<file path="src/rtl/pipe_stage_skid.sv">
// EX/MEM pipeline stage with a one-entry skid buffer.
// in_ready is decoded from registered state only, so no combinational path
// runs from out_ready back to in_ready. When no entry is valid, out_ctrl is
// forced to zero so downstream sees a NOP bubble. bubble_cnt saturates
// instead of wrapping.
//
// Handshake: a transfer happens on a rising edge where valid and ready are
// both high (accept = in_valid && in_ready, take = out_valid && out_ready).
// A producer holds its entry stable while valid is high and ready is low.
// flush overrides every other event. A take on the same edge as a flush
// still counts as delivered, because the downstream stage owns that handoff.
module pipe_stage_skid #(
   parameter int DATA_W = 96,
   parameter int CTRL_W = 5,
   parameter int RD_W   = 5,
   parameter int CNT_W  = 16
) (
   input  logic              clk,
   input  logic              reset,
   input  logic              flush,
   input  logic              in_valid,
   output logic              in_ready,
   input  logic [CTRL_W-1:0] in_ctrl,
   input  logic [RD_W-1:0]   in_rd,
   input  logic [DATA_W-1:0] in_data,
   output logic              out_valid,
   input  logic              out_ready,
   output logic [CTRL_W-1:0] out_ctrl,
   output logic [RD_W-1:0]   out_rd,
   output logic [DATA_W-1:0] out_data,
   output logic [CNT_W-1:0]  bubble_cnt,
   output logic [1:0]        state_o
);

   typedef enum logic [1:0] {
      ST_EMPTY = 2'd0,
      ST_FULL  = 2'd1,
      ST_SKID  = 2'd2
   } state_t;

   state_t              state_q, state_d;
   logic                in_ready_q, out_valid_q;
   logic [CTRL_W-1:0]   main_ctrl_q, main_ctrl_d;
   logic [RD_W-1:0]     main_rd_q, main_rd_d;
   logic [DATA_W-1:0]   main_data_q, main_data_d;
   logic [CTRL_W-1:0]   skid_ctrl_q, skid_ctrl_d;
   logic [RD_W-1:0]     skid_rd_q, skid_rd_d;
   logic [DATA_W-1:0]   skid_data_q, skid_data_d;
   logic [CNT_W-1:0]    bubble_q, bubble_d;

   logic                accept;
   logic                take;

   assign accept = in_valid && in_ready_q;
   assign take   = out_valid_q && out_ready;

   // Next state and next payloads. Flush empties the stage but leaves the
   // payload registers untouched, since out_ctrl masking already hides them.
   always_comb begin
      state_d     = state_q;
      main_ctrl_d = main_ctrl_q;
      main_rd_d   = main_rd_q;
      main_data_d = main_data_q;
      skid_ctrl_d = skid_ctrl_q;
      skid_rd_d   = skid_rd_q;
      skid_data_d = skid_data_q;
      if (flush) begin
         state_d = ST_EMPTY;
      end else begin
         case (state_q)
            ST_EMPTY: begin
               if (accept) begin
                  main_ctrl_d = in_ctrl;
                  main_rd_d   = in_rd;
                  main_data_d = in_data;
                  state_d     = ST_FULL;
               end
            end
            ST_FULL: begin
               if (accept && take) begin
                  main_ctrl_d = in_ctrl;
                  main_rd_d   = in_rd;
                  main_data_d = in_data;
               end else if (accept) begin
                  skid_ctrl_d = in_ctrl;
                  skid_rd_d   = in_rd;
                  skid_data_d = in_data;
                  state_d     = ST_SKID;
               end else if (take) begin
                  state_d = ST_EMPTY;
               end
            end
            ST_SKID: begin
               if (take) begin
                  main_ctrl_d = skid_ctrl_q;
                  main_rd_d   = skid_rd_q;
                  main_data_d = skid_data_q;
                  state_d     = ST_FULL;
               end
            end
            default: state_d = ST_EMPTY;
         endcase
      end
   end

   // Count a bubble when downstream is ready but nothing valid is offered.
   // The counter stops at its all-ones value instead of wrapping.
   always_comb begin
      bubble_d = bubble_q;
      if (!out_valid_q && out_ready && !flush && (bubble_q != {CNT_W{1'b1}}))
         bubble_d = bubble_q + CNT_W'(1);
   end

   // State, payload and counter registers. The handshake flags are
   // registered from the next state, so they depend on state alone.
   always_ff @(posedge clk or posedge reset) begin
      if (reset) begin
         state_q     <= ST_EMPTY;
         in_ready_q  <= 1'b1;
         out_valid_q <= 1'b0;
         main_ctrl_q <= '0;
         main_rd_q   <= '0;
         main_data_q <= '0;
         skid_ctrl_q <= '0;
         skid_rd_q   <= '0;
         skid_data_q <= '0;
         bubble_q    <= '0;
      end else begin
         state_q     <= state_d;
         in_ready_q  <= (state_d != ST_SKID);
         out_valid_q <= (state_d != ST_EMPTY);
         main_ctrl_q <= main_ctrl_d;
         main_rd_q   <= main_rd_d;
         main_data_q <= main_data_d;
         skid_ctrl_q <= skid_ctrl_d;
         skid_rd_q   <= skid_rd_d;
         skid_data_q <= skid_data_d;
         bubble_q    <= bubble_d;
      end
   end

   assign in_ready   = in_ready_q;
   assign out_valid  = out_valid_q;
   assign out_ctrl   = out_valid_q ? main_ctrl_q : '0;
   assign out_rd     = main_rd_q;
   assign out_data   = main_data_q;
   assign bubble_cnt = bubble_q;
   assign state_o    = state_q;

endmodule
</file>
<file path="config.mk">
export PLATFORM = asap7
export DESIGN_NAME = pipe_stage_skid
export DESIGN_NICKNAME = d
export VERILOG_FILES = /design/src/rtl/pipe_stage_skid.sv
export SDC_FILE = /design/constraint.sdc
export NUM_CORES = 1
export LEC_CHECK = 0
export BUFFER_PORTS_ARGS = -buffer_cell BUFx2_ASAP7_75t_R
export CELL_PAD_IN_SITES_DETAIL_PLACEMENT = 0
export CELL_PAD_IN_SITES_GLOBAL_PLACEMENT = 1
export CORE_MARGIN = 2
export CORE_UTILIZATION = 30
export CORNER = BC
export DETAILED_ROUTE_END_ITERATION = 8
export GPL_TIMING_DRIVEN = 1
export PLACE_DENSITY_LB_ADDON = 0.1
export SLEW_MARGIN = 10
export SYNTH_ARGS = -nofsm -noshare
export SYNTH_HDL_FRONTEND = slang
export SYNTH_SLANG_ARGS = --single-unit
</file>
<file path="constraint.sdc">
# times in ps, capacitances in fF
create_clock -name clk -period 1540 [get_ports clk]
set_input_delay 77 -clock clk [delete_from_list [all_inputs] [get_ports clk]]
set_output_delay 77 -clock clk [all_outputs]
set_load 5 [all_outputs]
</file>
== Yosys cells after proc, flatten, opt, wreduce, memory -nomap -nowiden ==
Cells that the tools add are included.
Widths: inputs -> output; s select.

* Logic and storage cells: 53
* Output and inout port bits: 126
* Register bits after elaboration: 232

* Equal/unequal tests: 7
* $add $sub $neg: 1
* Mux-type cells: 20
* Bitwise logic cells: 2
* Reduce and logical (&&, ||, !) cells: 13

{| class="wikitable"
|+ Operators by type and width
! operator !! count
|-
| $mux 96 || 3
|-
| $pmux 96 s3 || 1
|-
| $mux 5 || 7
|-
| $pmux 5 s3 || 2
|-
| $add 16x1->16 const B || 1
|-
| $ne 16x16->1 const B || 1
|-
| $mux 2 || 6
|-
| $ne 2x2->1 const B || 4
|-
| $logic_and 1x1->1 || 6
|-
| $pmux 2 s3 || 1
|-
| $reduce_and 5->1 || 1
|-
| $reduce_and 4->1 || 1
|-
| $reduce_bool 3->1 || 1
|-
| $eq 2x1->1 const B || 1
|-
| $eq 2x2->1 const B || 1
|-
| $logic_not 1->1 || 2
|-
| $logic_not 2->1 || 1
|-
| $not 1->1 || 2
|-
| $reduce_bool 2->1 || 1
|}

== Logic depth before layout (Yosys ltp) ==
Gate-level depths: netlist of run 1.

* Depth after elaboration: 7
* Gate-level depth with buffers: 9
* Gate-level depth less buffers: 5

== Worst setup path after synthesis of run 1 ==
OpenSTA, ideal clock, no wires.

* Path type: input to register
* Start point: input port in_valid
* End point: register skid_data_q[10]
* Slack: 1,299.1 ps
* Library setup time: 14.7 ps
* Data arrival time: 226.2 ps
* Stages on the path: 8
* Path buffers: 3
* Cells stage by stage: INVx1 > OR4x1 > OR3x1 > BUFx2 > BUFx2 > BUFx2 > NAND2x1 > OA21x2

* Word-level cells in the longest chain between the ends: 4

{| class="wikitable"
|+ RTL lines
! element !! RTL line !! source
|-
| start: declaration || 21 || <nowiki>input logic in_valid,</nowiki>
|-
| $logic_and 1x1->1 (*) || 54 || <nowiki>assign accept = in_valid && in_ready_q;</nowiki>
|-
| $logic_and 1x1->1 || 80 || <nowiki>if (accept && take) begin</nowiki>
|-
| $not 1->1 (no line) || - ||
|-
| $reduce_and 4->1 (no line) (*) || - ||
|-
| end signal: assignment || 137 || <nowiki>skid_data_q <= skid_data_d;</nowiki>
|-
| end: declaration || 48 || <nowiki>logic [DATA_W-1:0] skid_data_q, skid_data_d;</nowiki>
|}

Every way passes the cells marked *; elsewhere a longest branch is shown, timed or not.
A chain may end at the register's enable or synchronous reset.

== Worst setup path in the final report of run 1 ==
* Start point: register out_valid_q, in the netlist out_valid
* End point: register skid_data_q[83]

* Word-level cells in the longest chain between the ends: 4

{| class="wikitable"
|+ RTL lines
! element !! RTL line !! source
|-
| start: declaration || 42 || <nowiki>logic in_ready_q, out_valid_q;</nowiki>
|-
| start signal: assignment || 131 || <nowiki>out_valid_q <= (state_d != ST_EMPTY);</nowiki>
|-
| $logic_and 1x1->1 || 55 || <nowiki>assign take = out_valid_q && out_ready;</nowiki>
|-
| $logic_and 1x1->1 || 80 ||
|-
| $not 1->1 (no line) || - ||
|-
| $reduce_and 4->1 (no line) || - ||
|}

No other way between the ends.

==> out/summary.md, run 1 <==
Cell count after synthesis: 1026. Startpoint of the lowest-slack register-to-register path: out_valid. Measured along the x axis, the die boundary spans 27.1 um. 0 antenna diodes ended up in the layout. The die is 27.1 um tall.

For the final total negative setup slack, the log shows 0 ps. At the end of routability-driven placement, the weighted congestion stood at 0.526. The library cells used most frequently in the layout, excluding fill and tap cells, are 240 x BUFx2, 232 x DFFASRHQNx1, 232 x TIEHIx1.

After filler insertion, the fill cell instance count of the layout stands at 2596. The flow ran to the end, and the final reports show no timing, DRC or antenna violations. The mean area per synthesized cell came out at 0.156 um2. The logs give 0.194 for the headroom to the max-slew limit and 9941 for the via count of the first global-routing pass. The number of routed nets with antenna violations came out at 0.

During I/O placement, the number of pins put on the boundary was 237. The setup slack of the worst register-to-register path is 1158 ps. After synthesis the netlist holds a flip-flop and latch count of 232. The starting density of the core is 0.307.

The gate family responsible for the most delay along the worst path is simple AND/OR/NAND/NOR gates. Counting distinct cell types in the post-synthesis netlist gives 24. Buffer type at the clock tree root: BUFx8. The tools report the routed length on M3 as 1.83 mm. Worst reg2reg path endpoint: skid_data_q[83]. The tools report the max-slew violation count as 0. In this run, CTS created clock tree buffers numbering 15. STA puts the critical path data arrival time at 428 ps. For this block, the routed nets add up to 4.00 mm of wire. For the detailed placer's ending HPWL, the log shows 2.66 mm. Summing every instance area after synthesis gives 160 um2. For the number of levels the H-tree was split into, the log shows 1.

The library cell used most frequently in the layout, excluding fill and tap cells, is BUFx2. The async set or reset register ratio after synthesis works out to 1.00. After detailed routing, the wire length on M2 is 1.61 mm. The finished cells cover 194 um2. The tool flagged a number of max-cap violations equal to 0. The hold buffer count at CTS is 0, and the utilization after layout is 0.372. After synthesis, the largest family of logic cells by area is compound AO/OA/AOI/OAI gates. The type of destination of the critical path is a flop.

The worst hold path terminates at skid_data_q[68]. The type of the worst setup path is flop to flop. Clock-pin slew was measured on the worst setup and hold paths at 14 ps.

After detailed routing, the M4 layer carries 349 um of wire. The floorplan step defined a die boundary enclosing 734 um2. Critical path startpoint category: a flop. The number of buffers and inverters on the critical path is 3.

After detailed routing, the number of remaining DRC violations is 0. The via density per instance is 6.80. Setup violations remaining at the end of the flow were counted as 0.

In this run the deepest clock path goes through 3 buffers. The placed instances occupy a cell area of 188 um2. The hold path depth is 2. In this run the most critical hold path is launched from in_data[68]. In this design, the stage delay of the slowest critical-path cell is 68 ps. The final worst-path cycle share works out to 0.248. The critical path goes through INVx2, AND2x2, OR3x4, BUFx6f, BUFx16f, NAND2x1, OA21x2.

The area share of fa/ha/maj cells after synthesis came out at 0. The number of placement rows came out at 84. Along the worst path, the maximum fanout reaches 76. The worst hold path belongs to the class input port to flop.

For this run the aggregate overflow at the end of global routing stands at 0. VDD sags by at most 1.20 mV. The xor and xnor fraction of the mapped netlist area is 0.0132. The slowest stage cell on the critical path was DFFASRHQNx1. The final critical path time including I/O delays and setup is 382 ps, and the floorplan core area is 522 um2.

Setup repair after global routing left no endpoint under its margin. The portion of the post-synthesis area used by sequential elements was 0.549; the slew at the pin with the worst max-slew slack was 258 ps. The simple-gate share of the synthesized area was 0.139; the iteration-0 DRC count of the detailed router was 173. The count of buffers added on input and output ports is 236. The first detailed-routing pass ran for 3 iterations.

The tools report the storage element area as 87.9 um2. The first global-routing pass estimated 5.96 mm of wire. Post-CTS repair changed the size of 0 cells.

For the final database, setup skew stands at 4.44 ps. Counting every sink on the clock net gives 232. The Yosys warning count is 1, and the leakage power figure is 95.4 nW. The run gives 0.0634 as the total track usage. The tools report the launch point of the critical path as out_valid. Data on the critical path is required at its endpoint by 1587 ps. Entering global routing, the biggest net connects 132 pins. TritonCTS built the clock tree.

Summing over every cut layer, the via total after detailed routing is 11000. For the combined area of the multi-input logic cells, the log shows 61.4 um2. The fraction of layout cells with a size suffix above 1 is 0.349, and the relative area change from synthesis to final layout is 21.4%. Post-CTS timing repair inserted 0 buffers for setup.

The most used flip-flop cell after synthesis was DFFASRHQNx1. Dividing the detail-routed wire length by the instance count gives 2.46 um. The number of cells on the worst reg-to-reg path is 7. The later pin in the worst-skew pair is clocked with a latency of 63 ps.

The tools report the number of failing hold endpoints at the final stage as 0. The maximum achievable frequency is 2620 MHz, and the power per standard cell area is 5200 nW/um2. In the final design database the tool counted 1559 nets. The area fraction in compound gates after synthesis is 0.230.
## registers in the layout (all words and copies together) (netlist names)
register     cells
skid_data_q     96
skid_rd_q        5
in_ready         1
out_valid        1
out_rd           5
skid_ctrl_q      5
out_data        96
main_ctrl_q      5
bubble_cnt      16
state_o          2
## per-layer routing
metal	vias up	share of wire	track usage
M1	3966	-	-
M2	6434	0.40	0.144
M3	478	0.46	0.121
M4	154	0.087	0.0251
M5	0	0.051	0.0211
M6	0	0	0
M7	-	0	0
## power breakdown
part           switching (mW)  internal (mW)  leakage (nW)
clock                  0.0827         0.0875          4.94
sequential             0.0802          0.386          28.5
combinational           0.202          0.172          62.0
total                   0.365          0.645          95.4
## synthesized netlist by cell type (4+ instances only)
library cell,instances,area share
OAI21x1,4,0.0029
OR5x1,4,0.0029
OA211x2,106,0.077
AND2x2,5,0.0027
DFFASRHQNx1,232,0.55
AOI21x1,106,0.077
XNOR2x2,11,0.011
BUFx2,70,0.032
OR3x1,11,0.0060
OR4x1,5,0.0032
OA21x2,107,0.068
NAND2x1,215,0.12
INVx1,126,0.034
NOR2x1,8,0.0044
## area by class of cell
class / count / area share
Tie cell: 232 / 0.0522
Multi-Input combinational cell: 593 / 0.316
Tap cell: 168 / 0.0252
Inverter: 128 / 0.0291
Timing Repair Buffer: 246 / 0.0975
Clock inverter: 4 / 0.00278
Sequential cell: 232 / 0.453
Clock buffer: 20 / 0.0249
## logic make-up (layout without fill, tap and decap cells)
logic type,count (synthesis),in the layout
compound gates,328,328
xor+xnor,13,13
buf+inv,200,398
flops,232,232
other cells,1,232
simple gates,252,252
## metrics by stage
| stage | total power, mW | instances | setup WS, ps | hold slack [ps] |
|---|---|---|---|---|
| global placement | 0.847 | 1596 | 1153 | 39.2 |
| global route | 1.05 | 1623 | 1158 | 23.0 |
| CTS | 1.02 | 1620 | 1177 | 23.8 |
| finish | 1.01 | 1623 | 1158 | 27.8 |
| floorplan | 0.758 | 1257 | 863 | 37.8 |
| detailed placement | 0.849 | 1596 | 1157 | 39.3 |
## worst max-delay path by stage
| stage | end | cells after the start |
|---|---|---|
| 3_3_place_gp | skid_data_q[66] | 7 |
| 5_1_grt | skid_data_q[75] | 7 |
| 4_1_cts | skid_data_q[61] | 6 |
| 2_1_floorplan | in_ready | 1 |
| 3_5_place_dp | skid_data_q[61] | 7 |
| 6_report | skid_data_q[83] | 7 |
No activity file was read; power rests on OpenSTA's default activity.
==> inputs of run 2 (changes only) <==
- clock period: 1540 -> 310 ps (I/O delays scaled with it)
==> run 2 against run 1 <==
First-iteration DRC count grew 68%. Hold slack lost 26 ps. Via count grew 13%. Clock-buffer cell count grew 2. Clock skew shrank 0.37 ps. Fmax grew 43%. Worst setup slack lost 1100 ps. Combinational power grew to 5.9 times the previous value. Global-route usage grew 0.38 points. Sequential power grew to 5.0 times the previous value. Largest cell class unchanged. Largest power group unchanged.
==> out/summary.md, run 2 (same netlist as run 1, synthesis figures left out) <==
For the worst-skew pair, the clock arrives at the later sink with an insertion delay of 62 ps. The number of failing hold endpoints at the final stage was 0. Once layout is done, the placed cells without fillers occupy 221 um2.

The first detailed-routing pass took 4 iterations. Critical path startpoint category: a flop. The tree built by TritonCTS fans out to 232 sinks. The tools report the leakage power figure as 113 nW. In this run the count of I/O pins placed on the die edge is 237. The maximum number of pins on one net before global-route repair is 87, and the wire length after detailed routing is 4.19 mm.

The maximum clock insertion buffer count was 3. The run gives 0 ps as the final total negative setup slack. The setup slack of the worst register-to-register path is 44 ps. Dividing the detail-routed via count by the number of cells gives 6.25.

The via count of the first global-routing pass was 11800. TritonCTS built the clock tree. The number of antenna diodes in the final layout is 0. The headroom to the max-slew limit was 0.320; the worst path required time was 359 ps.

The count of filler cells inserted in the layout was 2862. The fraction of layout cells with a size suffix above 1 works out to 0.480. The logs give 306 um for the amount of wire on M4 after detailed routing and 2.02 mm for the routed length on M3.

After global routing the overflow that remains totals 0. The first global-routing pass estimated 6.48 mm of wire. At the end of routability-driven placement, the weighted congestion stood at 0.531. The number of buffers created by CTS was 15; the max-slew violation count was 0. Compared with the post-synthesis result, the final layout area differs by 38.0%.

Traced cell by cell, the critical path runs through OR4x1, OR3x4, BUFx3, NAND2x1, OA21x2, BUFx2. The run gives 1.68 mm as the post-route M2 wirelength. The total track usage is 0.0672, and the power per standard cell area is 24400 nW/um2. The run gives 5.55 mV as the worst ir drop on vdd. Setup repair after global routing left no endpoint under its margin. For the final database, setup skew stands at 4.08 ps. The final worst-path cycle share was 0.859; the final routed DRC violation total was 0.

Based on the critical path, the design can be clocked at up to 3760 MHz. Worst min-delay path category: input port to flop. Across the whole layout, storage elements account for 87.9 um2. Buffer type at the clock tree root: BUFx8.

The region available for standard cell placement spans 522 um2. Once placement finished, the instance area stood at 190 um2. The die boundary width is 27.1 um.

The slowest stage cell on the critical path is DFFASRHQNx1. Setup violations remaining at the end of the flow were counted as 0. On the critical path the largest part of the delay comes from simple AND/OR/NAND/NOR gates. In this run the remaining antenna-violating nets after routing total 0. The net count of the finished layout is 1925.

The library cell used most frequently in the layout, excluding fill and tap cells, is BUFx2. The setup path with the least slack is of type flop to flop. For the worst setup path, the data arrival time is 315 ps. The starting density of the core is 0.307, and the number of buffer and inverter stages on the critical path is 2. Clock-pin slew was measured on the worst setup and hold paths at 15 ps. The total of cells resized after clock tree synthesis was 0; the average wire per standard cell was 2.11 um. After the first detailed-routing iteration, the DRC count stood at 291. Counting I/O delays and the setup requirement, the final critical path takes 266 ps. The stage delay of the slowest cell on the critical path is 59 ps.

The type of destination of the critical path was a flop. The slew at the pin with the worst max-slew slack works out to 218 ps. The library cells used most frequently in the layout, excluding fill and tap cells, are 592 x BUFx2, 232 x DFFASRHQNx1, 232 x TIEHIx1. The combined area of the multi-input logic cells was 61.4 um2; the count of vias placed by the detailed router was 12400. The flow ran to the end, and the final reports show no timing, DRC or antenna violations. The logs give 0.423 for the utilization after layout and 0 for the max-cap check violation count. The die outline area is 734 um2, and the die height is 27.1 um. The floorplan has 84 rows. During placement, the flow inserted port buffers numbering 236. The tools report the number of levels the H-tree was split into as 1.

The tools report the detailed placer's ending HPWL as 2.81 mm. The biggest fanout along the worst timing path works out to 31.
run 2: cell count changes in the layout (fill, tap and decap cells not counted), sizes merged:
| cell | previous run | this run |
|---|---|---|
| BUF | 266 | 634 |
| CKINVDC | 1 | 0 |
| INV | 131 | 130 |
run 2: worst paths after layout:
path,startpoint,endpoint,cells after the start
max,state_o[0],skid_data_q[63],6
min,in_data[91],skid_data_q[91],5
max reg2reg,state_o[0],skid_data_q[63],6
min reg2reg,out_data[32],out_data[32],1
max in group asynchronous,reset,skid_data_q[88],6
min in group asynchronous,reset,out_data[20],5
run 2: final cells by class:
class	count	area share
tie	232	0.0459
clock buffer	22	0.0228
timing repair buffer	612	0.207
clock inverter	2	0.000792
inverter	128	0.0257
tap	168	0.0222
sequential	232	0.398
multi-input combinational	593	0.278
run 2: timing repair:
action,4_1_cts,5_1_grt
hold buffers,329,21
endpoints found under the hold margin,272,22
setup buffers,0,0
run 2: per-stage QoR:
| stage | std cells | hold slack [ps] | worst slack (ps) | power, mW |
|---|---|---|---|---|
| 2_1_floorplan | 1257 | 13.0 | 80.5 | 3.74 |
| 3_3_place_gp | 1615 | 33.8 | 63.8 | 4.22 |
| 3_5_place_dp | 1615 | 34.0 | 62.4 | 4.22 |
| 4_1_cts | 1968 | -2.68 | 46.6 | 5.43 |
| 5_1_grt | 1989 | -0.395 | 37.5 | 5.59 |
| 6_report | 1989 | 1.88 | 43.8 | 5.39 |
run 2: per-layer routing:
layer / up-vias / part of all wire / track usage
M7: - / 0 / 0
M6: 0 / 0 / 0
M5: 0 / 0.044 / 0.0180
M4: 159 / 0.073 / 0.0219
M3: 479 / 0.48 / 0.137
M2: 7103 / 0.40 / 0.150
M1: 4698 / - / -
run 2: worst reg2reg max path: cells and delay by family (launching register included):
| family | cells | stage delay [ps] |
|---|---|---|
| compound gates | 1 | 17 |
| flops | 1 | 59 |
| simple gates | 3 | 117 |
| buf+inv | 2 | 60 |
run 2: power breakdown:
part           leakage (nW)  total [mW]  internal (mW)  switching (mW)
Clock                  4.99       0.854          0.446           0.408
Sequential             28.5        2.31           1.91           0.399
Combinational          79.3        2.22           1.13            1.09
Total                   113        5.39           3.49            1.90
==> inputs of run 3 (changes only) <==
- ABC_AREA: default -> 1
- TNS_END_PERCENT: default -> 1
==> run 3 against run 2 <==
Power grew 2.2%. Critical path type unchanged. Flip-flop and latch count is the same. Clock power rose by 6.2%. Non-clock buffer count increased by 29. Critical endpoint is now skid_data_q[41]. First-iteration DRC count shrank 7.2%. Largest power group is now combinational logic. Register-to-register slack improved by 4 ps. Sequential share of layout area is 1.9 points lower. Highest routed layer unchanged. Synthesized cell count increased by 15%. Sequential power is 7% lower.
==> out/summary.md, run 3 <==
The flow ran to the end, and the final reports show no timing, DRC or antenna violations. Portion of the post-synthesis area used by sequential elements: 0.510. After detailed routing, the number of remaining DRC violations is 0.

The final cell area excluding filler cells is 232 um2, and the clock-pin slew on the worst setup and hold paths is 15 ps. After detailed routing, the M3 layer carries 1.99 mm of wire. The die height came out at 28.0 um.

The number of failing hold endpoints at the final stage came out at 0. The final worst-path cycle share was 0.847. The cell area that synthesis handed to floorplanning was 173 um2. The detailed placer's ending HPWL was 2.93 mm. Setup repair after global routing left no endpoint under its margin. For the final database, setup skew stands at 4.92 ps.

The path class of the tightest hold or removal check is input port to asynchronous set/reset pin. Mean area per synthesized cell: 0.146 um2. The count of nets left with antenna violations once routing finished came out at 0. Leaving out fill and tap cells, the most frequent cell in the layout is BUFx2.

The portion of synthesized cell area occupied by the leading cell type was 0.510; the signal arrival time at the worst endpoint was 309 ps. The total track usage is 0.0653, and the utilization after layout is 0.408. The post-route M2 wirelength was 1.83 mm. The die covers 783 um2. The insertion delay to the later sink of the worst-skew pair came out at 65 ps. The run gives 1 as the Yosys warning count. The run gives 0 as the max-slew violation count. Row generation in the floorplan step produced 88 rows. The fraction of layout cells with a size suffix above 1 was 0.400. The first routing iteration left 270 violations.

The type of the worst setup path is flop to flop. Summed over all layers, the global routing overflow is 0. The max-cap check violation count is 0. The final total negative setup slack came out at 0 ps. VDD sags by at most 6.15 mV. At the worst endpoint, the required time is 356 ps. Setup violations remaining at the end of the flow were counted as 0. The count of buffers from port buffering is 236.

The type of destination of the critical path was a flop. The headroom to the max-slew limit is 0.444, and the average wire per standard cell is 1.98 um. The worst setup path is launched from a flop.

The top cell types in the final layout, fill and taps aside, are 614 x BUFx2, 232 x DFFASRHQNx1, 232 x TIEHIx1. The buffer type at the clock tree root was BUFx8. The tools report the starting density of the core as 0.304. In this run, CTS created clock tree buffers numbering 15. Ranked by instance count, the synthesized netlist is headed by 232 x DFFASRHQNx1, 232 x NOR2x1, 211 x AO21x1, 136 x NAND2x1, 129 x INVx1. After detailed placement, the design holds a cell count of 1781. The maximum number of pins on one net before global-route repair is 66. The number of placed I/O pins is 237. The biggest fanout along the worst timing path came out at 42. The run gives 4.31 mm as the wire length after detailed routing. The count of vias placed by the detailed router is 12900, and the total chip power is 5.51 mW. Routability-driven placement finished with a final weighted congestion of 0.528. The global-route wire length before repair is 6.69 mm.

The leakage power figure was 112 nW; the via density per instance was 5.89. The uppermost signal routing layer after detailed routing is M5. Dividing total power by cell area gives a power density of 23800 nW/um2. For the maximum achievable frequency, the log shows 3810 MHz.

The run gives 0 as the total setup buffers inserted after CTS. The most used flip-flop cell after synthesis was DFFASRHQNx1. Cell type contributing the most total cell area after synthesis: DFFASRHQNx1. The floorplan core area was 568 um2. The run gives 306 um as the amount of wire on M4 after detailed routing. After technology mapping, the gate count stands at 1183. The placement-stage cell area was 199 um2. TritonCTS built the clock tree. No sink is reached through more buffers than the 3 on the longest clock path.

Counting I/O delays and the setup requirement, the final critical path takes 263 ps. The post-layout instance count excluding filler cells is 2182. The via count of the first global-routing pass was 12100; the number of sinks on the clock net was 232. Synthesis inferred 232 register bits.

The final net count came out at 2110. From synthesis to final layout, the design area changed by 34.4%. The number of distinct library cell variants in the gate-level netlist after synthesis is 26, and the die boundary width is 28.0 um. Sorting the synthesized cells by area gives the leading types as DFFASRHQNx1 51%, NOR2x1 12%, AO21x1 11%, NAND2x1 6.9%, OA21x2 6.6%.

For the pin with the worst max-slew slack, the measured transition is 178 ps. The count of TritonRoute iterations in the first routing pass is 4, and the count of filler cells inserted in the layout is 3071. The async set or reset register ratio after synthesis came out at 1.00. For the number of levels the H-tree was split into, the log shows 1.

0 antenna diodes ended up in the layout.
run 3: cell count changes in the layout (fill, tap and decap cells not counted), sizes merged, moves of 7 or more:
cell / before / now
AO21: 2 / 211
XNOR2: 13 / 0
OA211: 106 / 0
AOI21: 106 / 6
INV: 130 / 137
BUF: 634 / 662
NAND3: 0 / 8
NOR2: 8 / 233
NAND2: 215 / 136
OR3: 12 / 0
XOR2: 0 / 10
run 3: critical path: stages (launching register included):
cell	delay, ps
DFFASRHQNx1	60
INVx3	9
OR4x1	29
OR2x4	53
BUFx6f	38
NAND2x1	13
OA21x2	17
BUFx2	13
run 3: cell families after synthesis:
| family | synth area share |
|---|---|
| AND/OR/NAND/NOR | 0.204 |
| XOR/XNOR | 0.00930 |
| flip-flops | 0.510 |
| other | 0.000254 |
| buffers and inverters | 0.0921 |
| AO/OA/AOI/OAI | 0.185 |
run 3: metrics by stage:
step           setup WS [ps]  hold slack, ps
2_1_floorplan           90.2            20.4
3_3_place_gp            63.7            33.6
3_5_place_dp            63.8            33.7
4_1_cts                 48.1           -9.31
5_1_grt                 34.9          0.0456
6_report                47.4            1.11
run 3: what timing repair did:
action	4_1_cts	5_1_grt
endpoints found under the hold margin	284	15
hold buffers	362	15
resized for setup	0	0
run 3: cell type report:
cell class / count / area (um2) / share of cell area
Sequential cell: 232 / 87.9 / 0.379
Inverter: 134 / 6.04 / 0.0260
Timing Repair Buffer: 641 / 48.2 / 0.208
Tap cell: 176 / 5.13 / 0.0221
Tie cell: 232 / 10.1 / 0.0438
Clock buffer: 21 / 5.44 / 0.0235
Clock inverter: 3 / 0.233 / 0.00101
Multi-Input combinational cell: 743 / 68.7 / 0.296
run 3: final timing paths:
kind,from,endpoint,slack (ps),cells past startpoint
max,state_o[1],skid_data_q[41],47,7
min,reset,bubble_cnt[5],1,5
max reg2reg,state_o[1],skid_data_q[41],47,7
min reg2reg,bubble_cnt[15],bubble_cnt[15],37,1
max in group asynchronous,reset,skid_data_q[93],203,6
min in group clk,in_data[15],out_data[15],3,6
run 3: metal layers:
metal / vias up / track usage
M7: - / 0
M6: 0 / 0
M5: 0 / 0.0167
M4: 155 / 0.0222
M3: 484 / 0.128
M2: 7109 / 0.152
M1: 5106 / -
run 3: power breakdown:
part | internal [mW] | leakage [nW] | switching (mW)
registers | 1.85 | 27.5 | 0.293
clock network | 0.492 | 5.49 | 0.415
logic | 1.20 | 78.6 | 1.26
total | 3.54 | 112 | 1.96
